**config.mk**
```make
export PLATFORM = ihp-sg13g2
export DESIGN_NAME = decoder_3to8_strobe_flat
export DESIGN_NICKNAME = d
export VERILOG_FILES = /design/src/rtl/decoder_3to8_strobe_if.sv /design/src/rtl/decoder_3to8_strobe.sv /design/src/flat_wrapper.sv
export SDC_FILE = /design/constraint.sdc
export NUM_CORES = 1
export LEC_CHECK = 0
export BUFFER_PORTS_ARGS = -buffer_cell sg13g2_buf_1
export CORE_UTILIZATION = 42
export DETAILED_ROUTE_END_ITERATION = 16
export SYNTH_ARGS = -nofsm -noshare
export SYNTH_HDL_FRONTEND = slang
export SYNTH_SLANG_ARGS = --single-unit
```
**constraint.sdc**
```tcl
create_clock -name clk -period 1.6 [get_ports clk]
set_clock_uncertainty 0.1 [all_clocks]
set_input_delay 0.24 -clock clk [delete_from_list [all_inputs] [get_ports clk]]
set_output_delay 0.24 -clock clk [all_outputs]
set_load 0.03 [all_outputs]
```
**src/rtl/decoder_3to8_strobe_if.sv**
```systemverilog
// Handshake and strobe-output bundle for decoder_3to8_strobe.
// The master side offers codes and the enable; the slave side is the decoder itself.
interface decoder_3to8_strobe_if #(
  parameter int DEPTH = 4
);
  logic                     in_valid;
  logic [2:0]               in_code;
  logic                     in_ready;
  logic                     en;
  logic [7:0]               out_onehot;
  logic                     out_busy;
  logic                     done_pulse;
  logic [$clog2(DEPTH):0]   fifo_count;

  modport master (
    output in_valid, in_code, en,
    input  in_ready, out_onehot, out_busy, done_pulse, fifo_count
  );

  modport slave (
    input  in_valid, in_code, en,
    output in_ready, out_onehot, out_busy, done_pulse, fifo_count
  );
endinterface

```
**src/rtl/decoder_3to8_strobe.sv**
```systemverilog
// Queued 3-to-8 decoder: codes enter a small FIFO and are driven out as one-hot
// strobes held HOLD cycles, separated by GAP all-zero cycles.
module decoder_3to8_strobe #(
  parameter int DEPTH = 4,
  parameter int HOLD  = 3,
  parameter int GAP   = 1
) (
  input  logic                 clk,
  input  logic                 rst_n,
  decoder_3to8_strobe_if.slave bus
);

  localparam int AW = (DEPTH > 1) ? $clog2(DEPTH) : 1;
  localparam int CW = AW + 1;
  localparam int HW = (HOLD > 1) ? $clog2(HOLD) : 1;
  localparam int GW = (GAP > 1) ? $clog2(GAP) : 1;
  localparam logic [HW-1:0] HOLD_LOAD = HW'(HOLD - 1);
  localparam logic [GW-1:0] GAP_LOAD  = GW'((GAP > 0) ? GAP - 1 : 0);
  localparam logic [CW-1:0] FULL      = CW'(DEPTH);

  typedef enum logic [1:0] {
    ST_IDLE,
    ST_DRIVE,
    ST_GAP
  } state_t;

  logic [2:0]    mem [DEPTH];
  logic [AW-1:0] wr_ptr;
  logic [AW-1:0] rd_ptr;
  logic [CW-1:0] count;

  state_t        state;
  state_t        state_n;
  logic [HW-1:0] hold_cnt;
  logic [HW-1:0] hold_n;
  logic [GW-1:0] gap_cnt;
  logic [GW-1:0] gap_n;
  logic [7:0]    out_q;
  logic [7:0]    out_n;
  logic          busy_q;

  logic          push;
  logic          pop;
  logic          can_pop;
  logic [2:0]    head;

  // in_ready looks only at the stored count, so a full FIFO refuses even when a pop is due.
  assign bus.in_ready   = (count != FULL);
  assign push           = bus.in_valid && bus.in_ready;
  assign can_pop        = (count != '0) && bus.en;
  assign head           = mem[rd_ptr];

  assign bus.out_onehot = out_q;
  assign bus.out_busy   = busy_q;
  assign bus.fifo_count = count;
  assign bus.done_pulse = (state == ST_DRIVE) && (hold_cnt == '0);

  always_ff @(posedge clk) begin
    if (push) begin
      mem[wr_ptr] <= bus.in_code;
    end
  end

  always_ff @(posedge clk or negedge rst_n) begin
    if (!rst_n) begin
      wr_ptr <= '0;
      rd_ptr <= '0;
      count  <= '0;
    end else begin
      if (push) begin
        wr_ptr <= wr_ptr + AW'(1);
      end
      if (pop) begin
        rd_ptr <= rd_ptr + AW'(1);
      end
      case ({push, pop})
        2'b10:   count <= count + CW'(1);
        2'b01:   count <= count - CW'(1);
        default: count <= count;
      endcase
    end
  end

  always_ff @(posedge clk or negedge rst_n) begin
    if (!rst_n) begin
      state    <= ST_IDLE;
      hold_cnt <= '0;
      gap_cnt  <= '0;
      out_q    <= '0;
      busy_q   <= 1'b0;
    end else begin
      state    <= state_n;
      hold_cnt <= hold_n;
      gap_cnt  <= gap_n;
      out_q    <= out_n;
      busy_q   <= (state_n != ST_IDLE);
    end
  end

  // Every pop loads the output register in the same edge, so the line select never goes multi-hot.
  always_comb begin
    state_n = state;
    hold_n  = hold_cnt;
    gap_n   = gap_cnt;
    out_n   = out_q;
    pop     = 1'b0;
    case (state)
      ST_IDLE: begin
        out_n = '0;
        if (can_pop) begin
          pop     = 1'b1;
          out_n   = 8'd1 << head;
          hold_n  = HOLD_LOAD;
          state_n = ST_DRIVE;
        end
      end
      ST_DRIVE: begin
        if (hold_cnt != '0) begin
          hold_n = hold_cnt - HW'(1);
        end else if (GAP > 0) begin
          out_n   = '0;
          gap_n   = GAP_LOAD;
          state_n = ST_GAP;
        end else if (can_pop) begin
          pop    = 1'b1;
          out_n  = 8'd1 << head;
          hold_n = HOLD_LOAD;
        end else begin
          out_n   = '0;
          state_n = ST_IDLE;
        end
      end
      ST_GAP: begin
        out_n = '0;
        if (gap_cnt != '0) begin
          gap_n = gap_cnt - GW'(1);
        end else if (can_pop) begin
          pop     = 1'b1;
          out_n   = 8'd1 << head;
          hold_n  = HOLD_LOAD;
          state_n = ST_DRIVE;
        end else begin
          state_n = ST_IDLE;
        end
      end
      default: begin
        out_n   = '0;
        state_n = ST_IDLE;
      end
    endcase
  end

endmodule

```
**src/flat_wrapper.sv**
```systemverilog
// flat-port wrapper written by rule: the top's interface ports become plain ports
module decoder_3to8_strobe_flat 
#(
  parameter int DEPTH = 4,
  parameter int HOLD  = 3,
  parameter int GAP   = 1
)
  (clk, rst_n, bus_in_valid, bus_in_code, bus_en, bus_in_ready, bus_out_onehot, bus_out_busy, bus_done_pulse, bus_fifo_count);
  decoder_3to8_strobe_if #(.DEPTH(DEPTH)) bus_i ();
  input  logic clk;
  input  logic rst_n;
  input wire logic [$bits(bus_i.in_valid)-1:0] bus_in_valid;
  input wire logic [$bits(bus_i.in_code)-1:0] bus_in_code;
  input wire logic [$bits(bus_i.en)-1:0] bus_en;
  output wire logic [$bits(bus_i.in_ready)-1:0] bus_in_ready;
  output wire logic [$bits(bus_i.out_onehot)-1:0] bus_out_onehot;
  output wire logic [$bits(bus_i.out_busy)-1:0] bus_out_busy;
  output wire logic [$bits(bus_i.done_pulse)-1:0] bus_done_pulse;
  output wire logic [$bits(bus_i.fifo_count)-1:0] bus_fifo_count;
  assign bus_i.in_valid = bus_in_valid;
  assign bus_i.in_code = bus_in_code;
  assign bus_i.en = bus_en;
  assign bus_in_ready = bus_i.in_ready;
  assign bus_out_onehot = bus_i.out_onehot;
  assign bus_out_busy = bus_i.out_busy;
  assign bus_done_pulse = bus_i.done_pulse;
  assign bus_fifo_count = bus_i.fifo_count;
  decoder_3to8_strobe #(.DEPTH(DEPTH), .HOLD(HOLD), .GAP(GAP)) u_core (.clk(clk), .rst_n(rst_n), .bus(bus_i));
endmodule
```
* Yosys cells after proc, flatten, opt, wreduce, memory -nomap -nowiden *
Memory sizes are Yosys's and may differ from the RTL's.
Index checks and enable logic that the tools add are counted.
Widths: inputs -> output; s select.

storage, ports and cells
  memory bits (writable) = 12
  output and inout bits = 14
  bits in read-only memories = 0
  flip-flop bits (word level) = 21
  bits in latches = 0
  memories = 1
  logic and storage cells = 59
  input bits = 7

operators by class
  $add $sub $neg = 6
  equality and inequality tests = 8
  bitwise logic cells = 0
  multiplexer cells = 22
  order comparisons = 0
  $mul = 0
  divide/modulo/power cells = 0
  reductions and logical operators = 13
  shifts and indexed selects = 1

memories
  name        words  width  rd ports  clocked after memory_dff  wr ports  line                       text
  u_core.mem  4      3      1         0                         1         decoder_3to8_strobe.sv:27  logic [2:0] mem [DEPTH];

operators by type and width
  kind                 count
  $mux 8               3
  $pmux 8 s3           1
  $mux 2               6
  $pmux 2 s3           2
  $reduce_bool 2->1    4
  $shl 1x3->8 const A  1
  $mux 1               7
  $ne 2x2->1 const B   3
  $pmux 3 s2           1
  $reduce_bool 3->1    2
  $add 2x1->2 const B  2
  $eq 2x1->1 const B   2
  $eq 2x2->1 const B   2
  $logic_not 2->1      2
  $pmux 1 s2           2
  $add 3x1->3 const B  1
  $logic_and 1x1->1    3
  $ne 3x3->1 const B   1
  $reduce_and 3->1     1
  $sub 3x1->3 const B  1
  $reduce_and 2->1     1
  $sub 2x1->2 const B  1
  $sub 1x1->1 const B  1

* Depth between registers and ports, before layout *
Gate-level depths: netlist of run 1.

  depth in word-level cells = 7
  gate-level depth with buffers = 5
  gate-level depth less buffers = 4

* Worst setup path after synthesis of run 1 *
OpenSTA, ideal clock, no wires.

  path type = flip-flop to flip-flop
  from = register u_core.count[0], in the netlist u_core.bus.fifo_count[0]
  to = memory u_core.mem[1][0]
  arrival = 868 ps
  buffers on the path = 0
  setup slack = 510 ps
  required time = 1378 ps
  stages on the path, launching flop included = 5
  period minus slack after synthesis = 1090 ps
  path through = dfrbpq_1 nor2_2 a21oi_2 and3_1 mux2_1

between the ends
  longest elaborated chain between the ends = 4

RTL lines
  what                          line                       text
  start, declared               decoder_3to8_strobe.sv:30  logic [CW-1:0] count;
  start signal, assigned        decoder_3to8_strobe.sv:77  2'b10: count <= count + CW'(1);
  start signal, assigned        decoder_3to8_strobe.sv:78  2'b01: count <= count - CW'(1);
  start signal, assigned        decoder_3to8_strobe.sv:79  default: count <= count;
  $ne 3x3->1                    decoder_3to8_strobe.sv:48  assign bus.in_ready = (count != FULL);
  $logic_and 1x1->1             decoder_3to8_strobe.sv:49  assign push = bus.in_valid && bus.in_ready;
  $mux 1                        decoder_3to8_strobe.sv:59  if (push) begin
  $mux 1 (not written as such)  decoder_3to8_strobe.sv:60  mem[wr_ptr] <= bus.in_code;
  end, declared                 decoder_3to8_strobe.sv:27

No other way between the ends.

* Final worst setup path of run 1 *
  from = register u_core.state[1]
  to = output bus_done_pulse

between the ends
  longest elaborated chain between the ends = 2

RTL lines
  what                    line                       text
  start, declared         decoder_3to8_strobe.sv:32  state_t state;
  start signal, assigned  decoder_3to8_strobe.sv:92  state <= state_n;
  $eq 2x1->1              decoder_3to8_strobe.sv:56  assign bus.done_pulse = (state == ST_DRIVE) && (hold_cnt == '0);
  $logic_and 1x1->1       decoder_3to8_strobe.sv:56
  end, declared           flat_wrapper.sv:18         output wire logic [$bits(bus_i.done_pulse)-1:0] bus_done_pulse;

No other way between the ends.

==> flow_metrics.env, run 1 <==
export IMPL_drc=0
export IMPL_muxShareOfSynthArea_pct=12.7
export IMPL_dr_wl_metal3_um=1640
export IMPL_metal4_length_um=28
export IMPL_root_buffer="buf_4"
export IMPL_maxCapViolations=0
export IMPL_h_tree_depth=3
export IMPL_die_w_um=114
export IMPL_relSlewSlack_pct=90.9
export IMPL_vias=913
export IMPL_seq_power_share_pct=58.8
export IMPL_leakagePower_nw=196
export IMPL_synthSimpleGateAreaFrac_pct=16.3
export IMPL_power_frac_clock_pct=12.9
export IMPL_insertion_delay_ns=0.22
export IMPL_synth_area_leader_cell="dfrbpq_1"
export IMPL_wl_metal2_um=2000
export IMPL_grt_max_degree=9
export IMPL_netSwitchingFraction_pct=26.4
export IMPL_wl_um=3660
export IMPL_crit_family="simple AND/OR/NAND/NOR gates"
export IMPL_grt_use_total_pct=4.47
export IMPL_cp_cell_sequence="nand2b_1, nor3_1, buf_1"
export IMPL_synthTopCellsByArea="dfrbpq_1 (60%), mux2_1 (8.4%), mux4_1 (4.4%), nand2_1 (2.8%), xnor2_1 (2.8%)"
export IMPL_cp_slowest_cell="buf_1"
export IMPL_status="finished clean"
export IMPL_yosysWarnings=1
export IMPL_synth_area_sq_um=2610
export IMPL_cts_tree="built"
export IMPL_io_pins=21
export IMPL_p_per_area_nw_per_um2=1010
export IMPL_fin_ws_ns=0.394
export IMPL_fp_coreArea_sq_um=5910
export IMPL_clock_fmax_mhz=829
export IMPL_synthDominantCellAreaShare_pct=60.1
export IMPL_hold_class="primary input to flip-flop"
export IMPL_yosysMostFrequentCell="dfrbpq_1"
export IMPL_finalCritPeriodShare_pct=75.4
export IMPL_holdBufCountCts=0
export IMPL_yosysUniqueCellTypes=26
export IMPL_wl_per_cell_um=23.0
export IMPL_die_h_um=114
export IMPL_vias_per_cell=5.74
export IMPL_synth_main_ff_cell="dfrbpq_1"
export IMPL_synth_compound_area_share_pct=6.12
export IMPL_num_tap_cells=0
export IMPL_hold_violations=0
export IMPL_avgSynthCellArea_sq_um=22.3
export IMPL_max_vdd_ir_drop_mv=4.53
export IMPL_drv_fanout=0
export IMPL_syn_inst=117
export IMPL_p_sw_mw=0.788
export IMPL_antenna_found_initial=0
export IMPL_cp_num_buf_inv=1
export IMPL_min_period_ns=1.21
export IMPL_regArea_sq_um=1570
export IMPL_synth_comb_area_leader="simple AND/OR/NAND/NOR gates"
export IMPL_cts_made_buffers=9
export IMPL_drt_iter0_drc=35
export IMPL_gp_congestion=0.448
export IMPL_p_comb_share_pct=28.3
export IMPL_total_power_mw=2.98
export IMPL_start_kind="flip-flop"
export IMPL_cts_sinks=32
export IMPL_path_clk_slew_ns=0.04
export IMPL_nNetsFinal=168
export IMPL_antenna_left=0
export IMPL_place_ws_ns=0.482
export IMPL_setup_viol=0
export IMPL_drtPass1Iterations=4
export IMPL_slew_viol_final=0
export IMPL_ys_ff_latch=32
export IMPL_antennaDiodeCount=0
export IMPL_synth_xor_area_share_pct=2.78
export IMPL_row_count=20
export IMPL_path_class="flip-flop to output port"
export IMPL_die_area_sq_um=12900
export IMPL_postCtsSetupBuffers=0
export IMPL_regToRegSetupSlack_ns=0.47
export IMPL_rsz0062_at_grt="no"
export IMPL_grt_ovfl_total=0
export IMPL_p_int_mw=2.19
export IMPL_areaGrowthSynthToFinish_pct=13.5
export IMPL_worstMarginPinSlew_ns=0.229
export IMPL_cp_required_ns=1.26
export IMPL_io_buffers=20
export IMPL_cts_resized=0
export IMPL_critical_path_max_fanout=6
export IMPL_multiInputGateArea_sq_um=989
export IMPL_critPathArrivalTime_ns=0.87
export IMPL_endpoint_kind="output port"
export IMPL_layout_drive_gt1_share_pct=10.7
export IMPL_critPathMaxStageDelay_ns=0.18
export IMPL_setup_tns_final_ns=0
export IMPL_ys_seq_area_share_pct=60.1
export IMPL_synth_commonest_cells="dfrbpq_1 (32), mux2_1 (12), nand2_1 (10)"
export IMPL_dp_hpwl_um=2810
export IMPL_start_util_pct=44.1
export IMPL_grt_pass1_vias=989
export IMPL_clock_path_buffers=2
export IMPL_grt_pass1_wl_um=6060
export IMPL_fillers=350
## routing by layer
| layer | vias to the layer above | share of wire (%) | GRT usage (%) |
|---|---|---|---|
| Metal5 | - | 0 | 0 |
| Metal3 | 10 | 45 | 6.82 |
| Metal4 | 0 | 0.77 | 0 |
| Metal1 | 507 | - | - |
| Metal2 | 396 | 55 | 11.6 |
## state kept, by name (all words and copies together), names as in the netlist
name                   cells
u_core.bus.out_busy        1
u_core.state               2
u_core.wr_ptr              2
u_core.bus.fifo_count      3
u_core.hold_cnt            2
u_core.bus.out_onehot      8
u_core.mem                12
u_core.rd_ptr              2
## power groups by stage
stage	combinational (mW)	clock, mW	sequential, mW
5_1_grt	0.919	0.430	1.80
3_5_place_dp	0.846	0	1.77
2_1_floorplan	0.624	0	1.81
6_report	0.843	0.385	1.75
4_1_cts	0.849	0.396	1.76
3_3_place_gp	0.838	0	1.77
## worst register-to-register path, stage by stage (launching register included)
cell and delay (ns):
dfrbpq_1 0.29, mux4_1 0.31, nand2b_1 0.12, nor3_1 0.11, a21o_1 0.09
## layout by cell type (no fill, tap or decap), drive strengths merged, types with 7 or more instances in the layout
cell type	netlist	routed
buf	2	33
dfrbpq	32	32
mux2	12	12
tiehi	1	12
nand2	11	11
nor3	8	8
o21ai	7	7
nand2b	7	7
## cells by family (layout without fill, tap and decap cells)
family,count (synthesis),after routing
muxes,15,15
other,1,12
and+or+nand+nor,45,45
DFF,32,32
xor gates and xnor gates,5,5
buffers and inverters,4,35
AOI/OAI and AO/OA,15,15
## through the flow
| step | cell area, sq um | instances | util [%] | hold WS [ns] |
|---|---|---|---|---|
| detailed placement | 2830 | 150 | 47.8 | 0.178 |
| finish | 2960 | 159 | 50.0 | 0.159 |
| CTS | 2960 | 159 | 50.0 | 0.152 |
| global placement | 2830 | 150 | 47.8 | 0.176 |
| floorplan | 2690 | 128 | - | 0.195 |
| global route | 2960 | 159 | 50.0 | 0.157 |
## path summary, 6_finish.rpt
check                                         startpoint                  endpoint  cells after the start
worst max register to register          u_core.rd_ptr[0]  u_core.bus.out_onehot[2]                      4
worst min register to register  u_core.bus.out_onehot[4]  u_core.bus.out_onehot[4]                      2
max in group asynchronous                          rst_n          u_core.rd_ptr[0]                      2
worst max-delay path                     u_core.state[1]            bus_done_pulse                      3
min in group asynchronous                          rst_n           u_core.state[1]                      1
worst min-delay path                      bus_in_code[2]          u_core.mem[2][2]                      2
## final cells by class
class	count	area share (%)
Tie cell	12	2.94
Multi-Input combinational cell	80	33.4
Inverter	2	0.368
Timing Repair Buffer	24	5.89
Sequential cell	32	53.0
Clock buffer	9	4.41
Power figures use the tool's default switching activity.
==> run 2, diff against run 1 <==
- PLACE_DENSITY: unset -> 0.65
- clock period: 1.6 -> 1.1 ns (I/O delays scaled with it)
==> run 2 against run 1 <==
Die area unchanged. Sequential power up 45%. Highest routed layer unchanged. Clock-buffer cell count unchanged. Total power up 48%. Critical endpoint is now u_core.bus.out_onehot[2].
==> flow_metrics.env, run 2 (synthesis gave the netlist of run 1 again) <==
export IMPL_status="finished clean"
export IMPL_hold_class="primary input to flip-flop"
export IMPL_areaGrowthSynthToFinish_pct=16.1
export IMPL_final_area_sq_um=3030
export IMPL_total_power_mw=4.41
export IMPL_wl_per_cell_um=22.9
export IMPL_grt_pass1_wl_um=6080
export IMPL_post_dp_cell_area_sq_um=2870
export IMPL_critPathArrivalTime_ns=1.05
export IMPL_worstMarginPinSlew_ns=0.226
export IMPL_drt_iter0_drc=46
export IMPL_cp_required_ns=1.09
export IMPL_cts_sinks=32
export IMPL_root_buffer="buf_4"
export IMPL_die_h_um=114
export IMPL_post_route_util_pct=51.2
export IMPL_fp_coreArea_sq_um=5910
export IMPL_antenna_found_initial=0
export IMPL_start_kind="flip-flop"
export IMPL_max_vdd_ir_drop_mv=14.2
export IMPL_num_tap_cells=0
export IMPL_top_usage_layer="Metal2"
export IMPL_finalCritPeriodShare_pct=95.8
export IMPL_grt_pass1_vias=1023
export IMPL_leakagePower_nw=193
export IMPL_die_area_sq_um=12900
export IMPL_wl_um=3750
export IMPL_clock_path_buffers=2
export IMPL_grt_use_metal4_pct=0
export IMPL_grt_use_metal2_pct=11.3
export IMPL_grt_use_total_pct=4.45
export IMPL_vias_per_cell=5.93
export IMPL_drc=0
export IMPL_metal4_length_um=62
export IMPL_io_pins=21
export IMPL_maxCapViolations=0
export IMPL_cts_tree="built"
export IMPL_critical_path_max_fanout=4
export IMPL_drv_fanout=0
export IMPL_dp_hpwl_um=2870
export IMPL_antennaDiodeCount=0
export IMPL_vias=972
export IMPL_min_period_ns=1.05
export IMPL_layout_commonest_cell="dfrbpq_1"
export IMPL_antenna_left=0
export IMPL_rsz0062_at_grt="yes"
export IMPL_final_cell_mix="dfrbpq_1 (31), buf_1 (25), mux2_1 (12), tiehi (12), nand2_1 (10)"
export IMPL_grt_ovfl_total=0
export IMPL_hold_violations=0
export IMPL_setup_viol=0
export IMPL_largest_register="u_core.mem"
export IMPL_wl_metal2_um=1970
export IMPL_fin_ws_ns=0.0458
export IMPL_dr_wl_metal3_um=1720
export IMPL_nNetsFinal=173
export IMPL_relSlewSlack_pct=91.0
export IMPL_io_buffers=20
export IMPL_start_util_pct=44.1
export IMPL_drtPass1Iterations=4
export IMPL_endpoint_kind="flip-flop"
export IMPL_path_clk_slew_ns=0.04
export IMPL_slew_viol_final=0
export IMPL_cts_made_buffers=9
export IMPL_grtUsagemetal3_pct=6.99
export IMPL_row_count=20
export IMPL_clock_fmax_mhz=949
export IMPL_p_per_area_nw_per_um2=1460
export IMPL_grt_max_degree=9
export IMPL_h_tree_depth=3
export IMPL_holdBufCountCts=0
export IMPL_insertion_delay_ns=0.21
export IMPL_place_ws_ns=0.00108
export IMPL_largest_reg_flops=12
export IMPL_path_class="flip-flop to flip-flop"
export IMPL_layout_drive_gt1_share_pct=15.9
export IMPL_die_w_um=114
export IMPL_gp_congestion=0.447
==> run 2: final timing paths <==
path | startpoint | slack, ns | cells past startpoint | endpoint
max | u_core.rd_ptr[0] | 0.05 | 4 | u_core.bus.out_onehot[2]
min | bus_in_code[2] | 0.08 | 2 | u_core.mem[3][2]
max reg2reg | u_core.rd_ptr[0] | 0.05 | 4 | u_core.bus.out_onehot[2]
min reg2reg | u_core.bus.out_onehot[5] | 0.19 | 2 | u_core.bus.out_onehot[5]
max in group asynchronous | rst_n | 0.56 | 2 | u_core.bus.out_busy
min in group asynchronous | rst_n | 0.13 | 1 | u_core.bus.fifo_count[1]
==> run 2: critical path, cell delays in order (launching register included) <==
cell and delay, ns:
dfrbpq_2 0.24, mux4_1 0.29, nand2b_1 0.13, nor3_2 0.09, a21o_1 0.09
==> run 2: final cells by class <==
class | count | area, sq um
inverter | 2 | 10.9
tie | 12 | 87.1
fill | 344 | 2890
multi-input combinational | 80 | 1010
timing repair buffer | 29 | 218
sequential | 32 | 1570
clock buffer | 9 | 131
==> run 2: power by group <==
group	switching (mW)	internal [mW]
Combinational	0.686	0.637
Clock	0.251	0.298
Sequential	0.238	2.30
Total	1.17	3.23
==> run 2: repair_timing <==
item	CTS	global route
setup buffers	0	0
setup endpoints to repair	4	7
resized for setup	3	4
endpoints found under the hold margin	0	0
pin swaps	0	0
==> run 2: per-layer routing <==
layer / up-vias / share of wire [%]
Metal4: 0 / 1.7
Metal3: 14 / 46
Metal2: 437 / 53
Metal5: - / 0
Metal1: 521 / -
==> run 2: stage by stage <==
stage          hold slack [ns]  std cells  TNS (ns)
6_report                0.0824        164         0
5_1_grt                 0.0637        164   -0.0108
4_1_cts                 0.0709        164         0
3_5_place_dp             0.182        155         0
3_3_place_gp             0.178        155         0
2_1_floorplan            0.162        128         0
==> run 3, diff against run 2 <==
--- a/config.mk
+++ b/config.mk
@@ -7,3 +7,5 @@
 export LEC_CHECK = 0
+export ABC_AREA = 1
 export BUFFER_PORTS_ARGS = -buffer_cell sg13g2_buf_1
+export CORE_MARGIN = 20
 export CORE_UTILIZATION = 42
--- a/constraint.sdc
+++ b/constraint.sdc
@@ -4,2 +4,2 @@
 set_output_delay 0.165 -clock clk [all_outputs]
-set_load 0.03 [all_outputs]
+set_load 0.1 [all_outputs]
==> run 3 against run 2 <==
Global-route usage about the same. Critical path depth is 1 higher. Sequential share of layout area fell by 3.5 points. Register-to-register slack hardly changed. Critical endpoint is now bus_done_pulse. Clock-buffer cell count up 7. Design area increased by 7.7%. Combinational power grew 48%. Non-clock buffer count is 5 higher.
==> flow_metrics.env, run 3 <==
export IMPL_status="finished clean"
export IMPL_power_frac_clock_pct=12.6
export IMPL_ys_ff_latch=32
export IMPL_p_per_area_nw_per_um2=1570
export IMPL_row_count=20
export IMPL_die_h_um=120
export IMPL_io_pins=21
export IMPL_layout_commonest_cell="nand2_1"
export IMPL_netSwitchingFraction_pct=36.3
export IMPL_yosysUniqueCellTypes=19
export IMPL_antenna_found_initial=0
export IMPL_layout_drive_gt1_share_pct=23.7
export IMPL_root_buffer="buf_4"
export IMPL_p_int_mw=3.26
export IMPL_worstMarginPinSlew_ns=0.217
export IMPL_grt_ovfl_total=0
export IMPL_io_buffers=20
export IMPL_clock_fmax_mhz=945
export IMPL_finalCritPeriodShare_pct=96.2
export IMPL_fillers=357
export IMPL_cts_tree="built"
export IMPL_synth_area_leader_cell="dfrbpq_1"
export IMPL_final_area_sq_um=3260
export IMPL_yosysMostFrequentCell="nand2_1"
export IMPL_dp_hpwl_um=3160
export IMPL_hold_class="primary input to flip-flop"
export IMPL_grt_pass1_wl_um=6890
export IMPL_final_cell_mix="nand2_1 (40), dfrbpq_1 (27), o21ai_1 (22), buf_1 (22), inv_1 (21)"
export IMPL_start_util_pct=44.7
export IMPL_synth_area_sq_um=2690
export IMPL_critical_path_max_fanout=3
export IMPL_fin_ws_ns=0.0418
export IMPL_wl_per_cell_um=18.7
export IMPL_path_class="flip-flop to output port"
export IMPL_metal4_length_um=76
export IMPL_die_area_sq_um=14400
export IMPL_p_comb_share_pct=38.2
export IMPL_setup_viol=0
export IMPL_vias=1156
export IMPL_grt_max_degree=9
export IMPL_rsz0062_at_grt="yes"
export IMPL_largest_register="u_core.mem"
export IMPL_die_w_um=120
export IMPL_slew_viol_final=0
export IMPL_fp_coreArea_sq_um=6020
export IMPL_largest_reg_flops=12
export IMPL_antennaDiodeCount=0
export IMPL_h_tree_depth=3
export IMPL_drt_iter0_drc=46
export IMPL_nNetsFinal=226
export IMPL_cp_slowest_cell="dfrbpq_2"
export IMPL_seq_power_share_pct=49.2
export IMPL_fin_worst_hold_slack_ns=0.0802
export IMPL_num_tap_cells=0
export IMPL_areaGrowthSynthToFinish_pct=21.1
export IMPL_post_route_util_pct=54.1
export IMPL_grt_pass1_vias=1245
export IMPL_drv_fanout=0
export IMPL_grt_use_total_pct=4.43
export IMPL_ys_seq_area_share_pct=58.2
export IMPL_cts_sinks=32
export IMPL_insertion_delay_ns=0.22
export IMPL_drtPass1Iterations=4
export IMPL_antenna_left=0
export IMPL_cp_required_ns=0.83
export IMPL_place_inst=199
export IMPL_holdBufCountCts=0
export IMPL_dr_wl_metal3_um=1830
export IMPL_synthDominantCellAreaShare_pct=58.2
export IMPL_critPathArrivalTime_ns=0.79
export IMPL_wl_um=4190
export IMPL_avgSynthCellArea_sq_um=16.3
export IMPL_synth_main_ff_cell="dfrbpq_1"
export IMPL_post_dp_cell_area_sq_um=2990
export IMPL_gp_congestion=0.476
export IMPL_critPathMostFrequentCell="nor2_2"
export IMPL_endpoint_kind="output port"
export IMPL_wl_metal2_um=2280
export IMPL_p_sw_mw=1.86
export IMPL_clock_path_buffers=2
export IMPL_start_kind="flip-flop"
export IMPL_leakagePower_nw=185
export IMPL_maxCapViolations=0
export IMPL_cts_made_buffers=9
export IMPL_fin_cells=224
export IMPL_min_period_ns=1.06
export IMPL_max_vdd_ir_drop_mv=12.7
export IMPL_hold_violations=0
export IMPL_cp_cell_sequence="inv_4, nor2_2, nand2_2, nor2_2, buf_8"
export IMPL_drc=0
export IMPL_relSlewSlack_pct=91.4
export IMPL_place_ws_ns=0.0699
export IMPL_critPathMaxStageDelay_ns=0.19
export IMPL_vias_per_cell=5.16
export IMPL_synth_commonest_cells="nand2_1 (43), dfrbpq_1 (32), o21ai_1 (22)"
export IMPL_synthTopCellsByArea="dfrbpq_1 (58%), nand2_1 (12%), o21ai_1 (7.4%), inv_1 (4.2%), nand3_1 (3.4%)"
export IMPL_syn_inst=165
export IMPL_path_clk_slew_ns=0.04
export IMPL_yosysWarnings=1
run 3: changes by cell type in the layout (fill, tap and decap cells not counted), sizes merged, moves of 6 or more:
cell   change
mux2      -11
nand3      +6
o21ai     +15
buf       +12
nor2       +6
inv       +21
nand2     +39
nor3       -8
run 3: final timing paths:
kind,end,slack [ns],cells past startpoint,from
min reg2reg,u_core.wr_ptr[0],0.19,1,u_core.wr_ptr[0]
max reg2reg,u_core.bus.fifo_count[0],0.06,7,u_core.bus.fifo_count[0]
min,u_core.wr_ptr[0],0.08,3,bus_in_valid
max,bus_done_pulse,0.04,5,u_core.state[0]
max in group asynchronous,u_core.bus.out_onehot[0],0.48,2,rst_n
min in group asynchronous,u_core.state[0],0.14,1,rst_n
run 3: through the flow:
| stage | power [mW] | setup TNS [ns] |
|---|---|---|
| 2_1_floorplan | 4.00 | -2.83 |
| 3_3_place_gp | 4.33 | 0 |
| 3_5_place_dp | 4.38 | 0 |
| 4_1_cts | 5.07 | 0 |
| 5_1_grt | 5.40 | -0.0648 |
| 6_report | 5.12 | 0 |
run 3: area by class of cell:
cell class	instances	area [sq um]	area share [%]
sequential	32	1580	48.4
tie	12	87.1	2.67
inverter	23	136	4.17
multi-input combinational	107	973	29.8
timing repair buffer	34	307	9.40
clock buffer	16	181	5.56
run 3: logic make-up (layout without fill, tap and decap cells):
kind of cell / count (synthesis) / in the layout / synth area share, %
mux: 1 / 1 / 0.741
other cells: 1 / 12 / 0.270
xor+xnor: 6 / 6 / 3.23
compound gates: 26 / 26 / 9.10
flops: 32 / 32 / 58.2
simple gates: 74 / 74 / 22.2
buf+inv: 25 / 73 / 6.27
run 3: worst max-delay path: cells and delay by family, from the launching register on:
family / cells / cell delay [ns]
buf+inv: 2 / 0.15
flops: 1 / 0.19
simple gates: 3 / 0.24
run 3: repair_timing:
item / in CTS / in global routing
gates cloned: 0 / 0
endpoints found under the setup margin: 2 / 16
pin swaps: 1 / 9
setup buffers: 2 / 8
resized for setup: 2 / 5
endpoints found under the hold margin: 0 / 0
run 3: metal layers:
layer   GRT usage [%]  vias up  part of all wire, %
Metal4          0.303        0                  1.8
Metal1              -      646                    -
Metal3           7.29       10                   44
Metal2           10.6      500                   54
Metal5              0        -                    0
run 3: power groups by stage:
stage	Combinational [mW]	Clock [mW]	Sequential [mW]
after CTS	1.89	0.663	2.52
after floorplan	0.995	0	3.01
after detailed placement	1.85	0	2.53
after global routing	2.12	0.710	2.56
after global placement	1.81	0	2.52
final	1.96	0.646	2.52
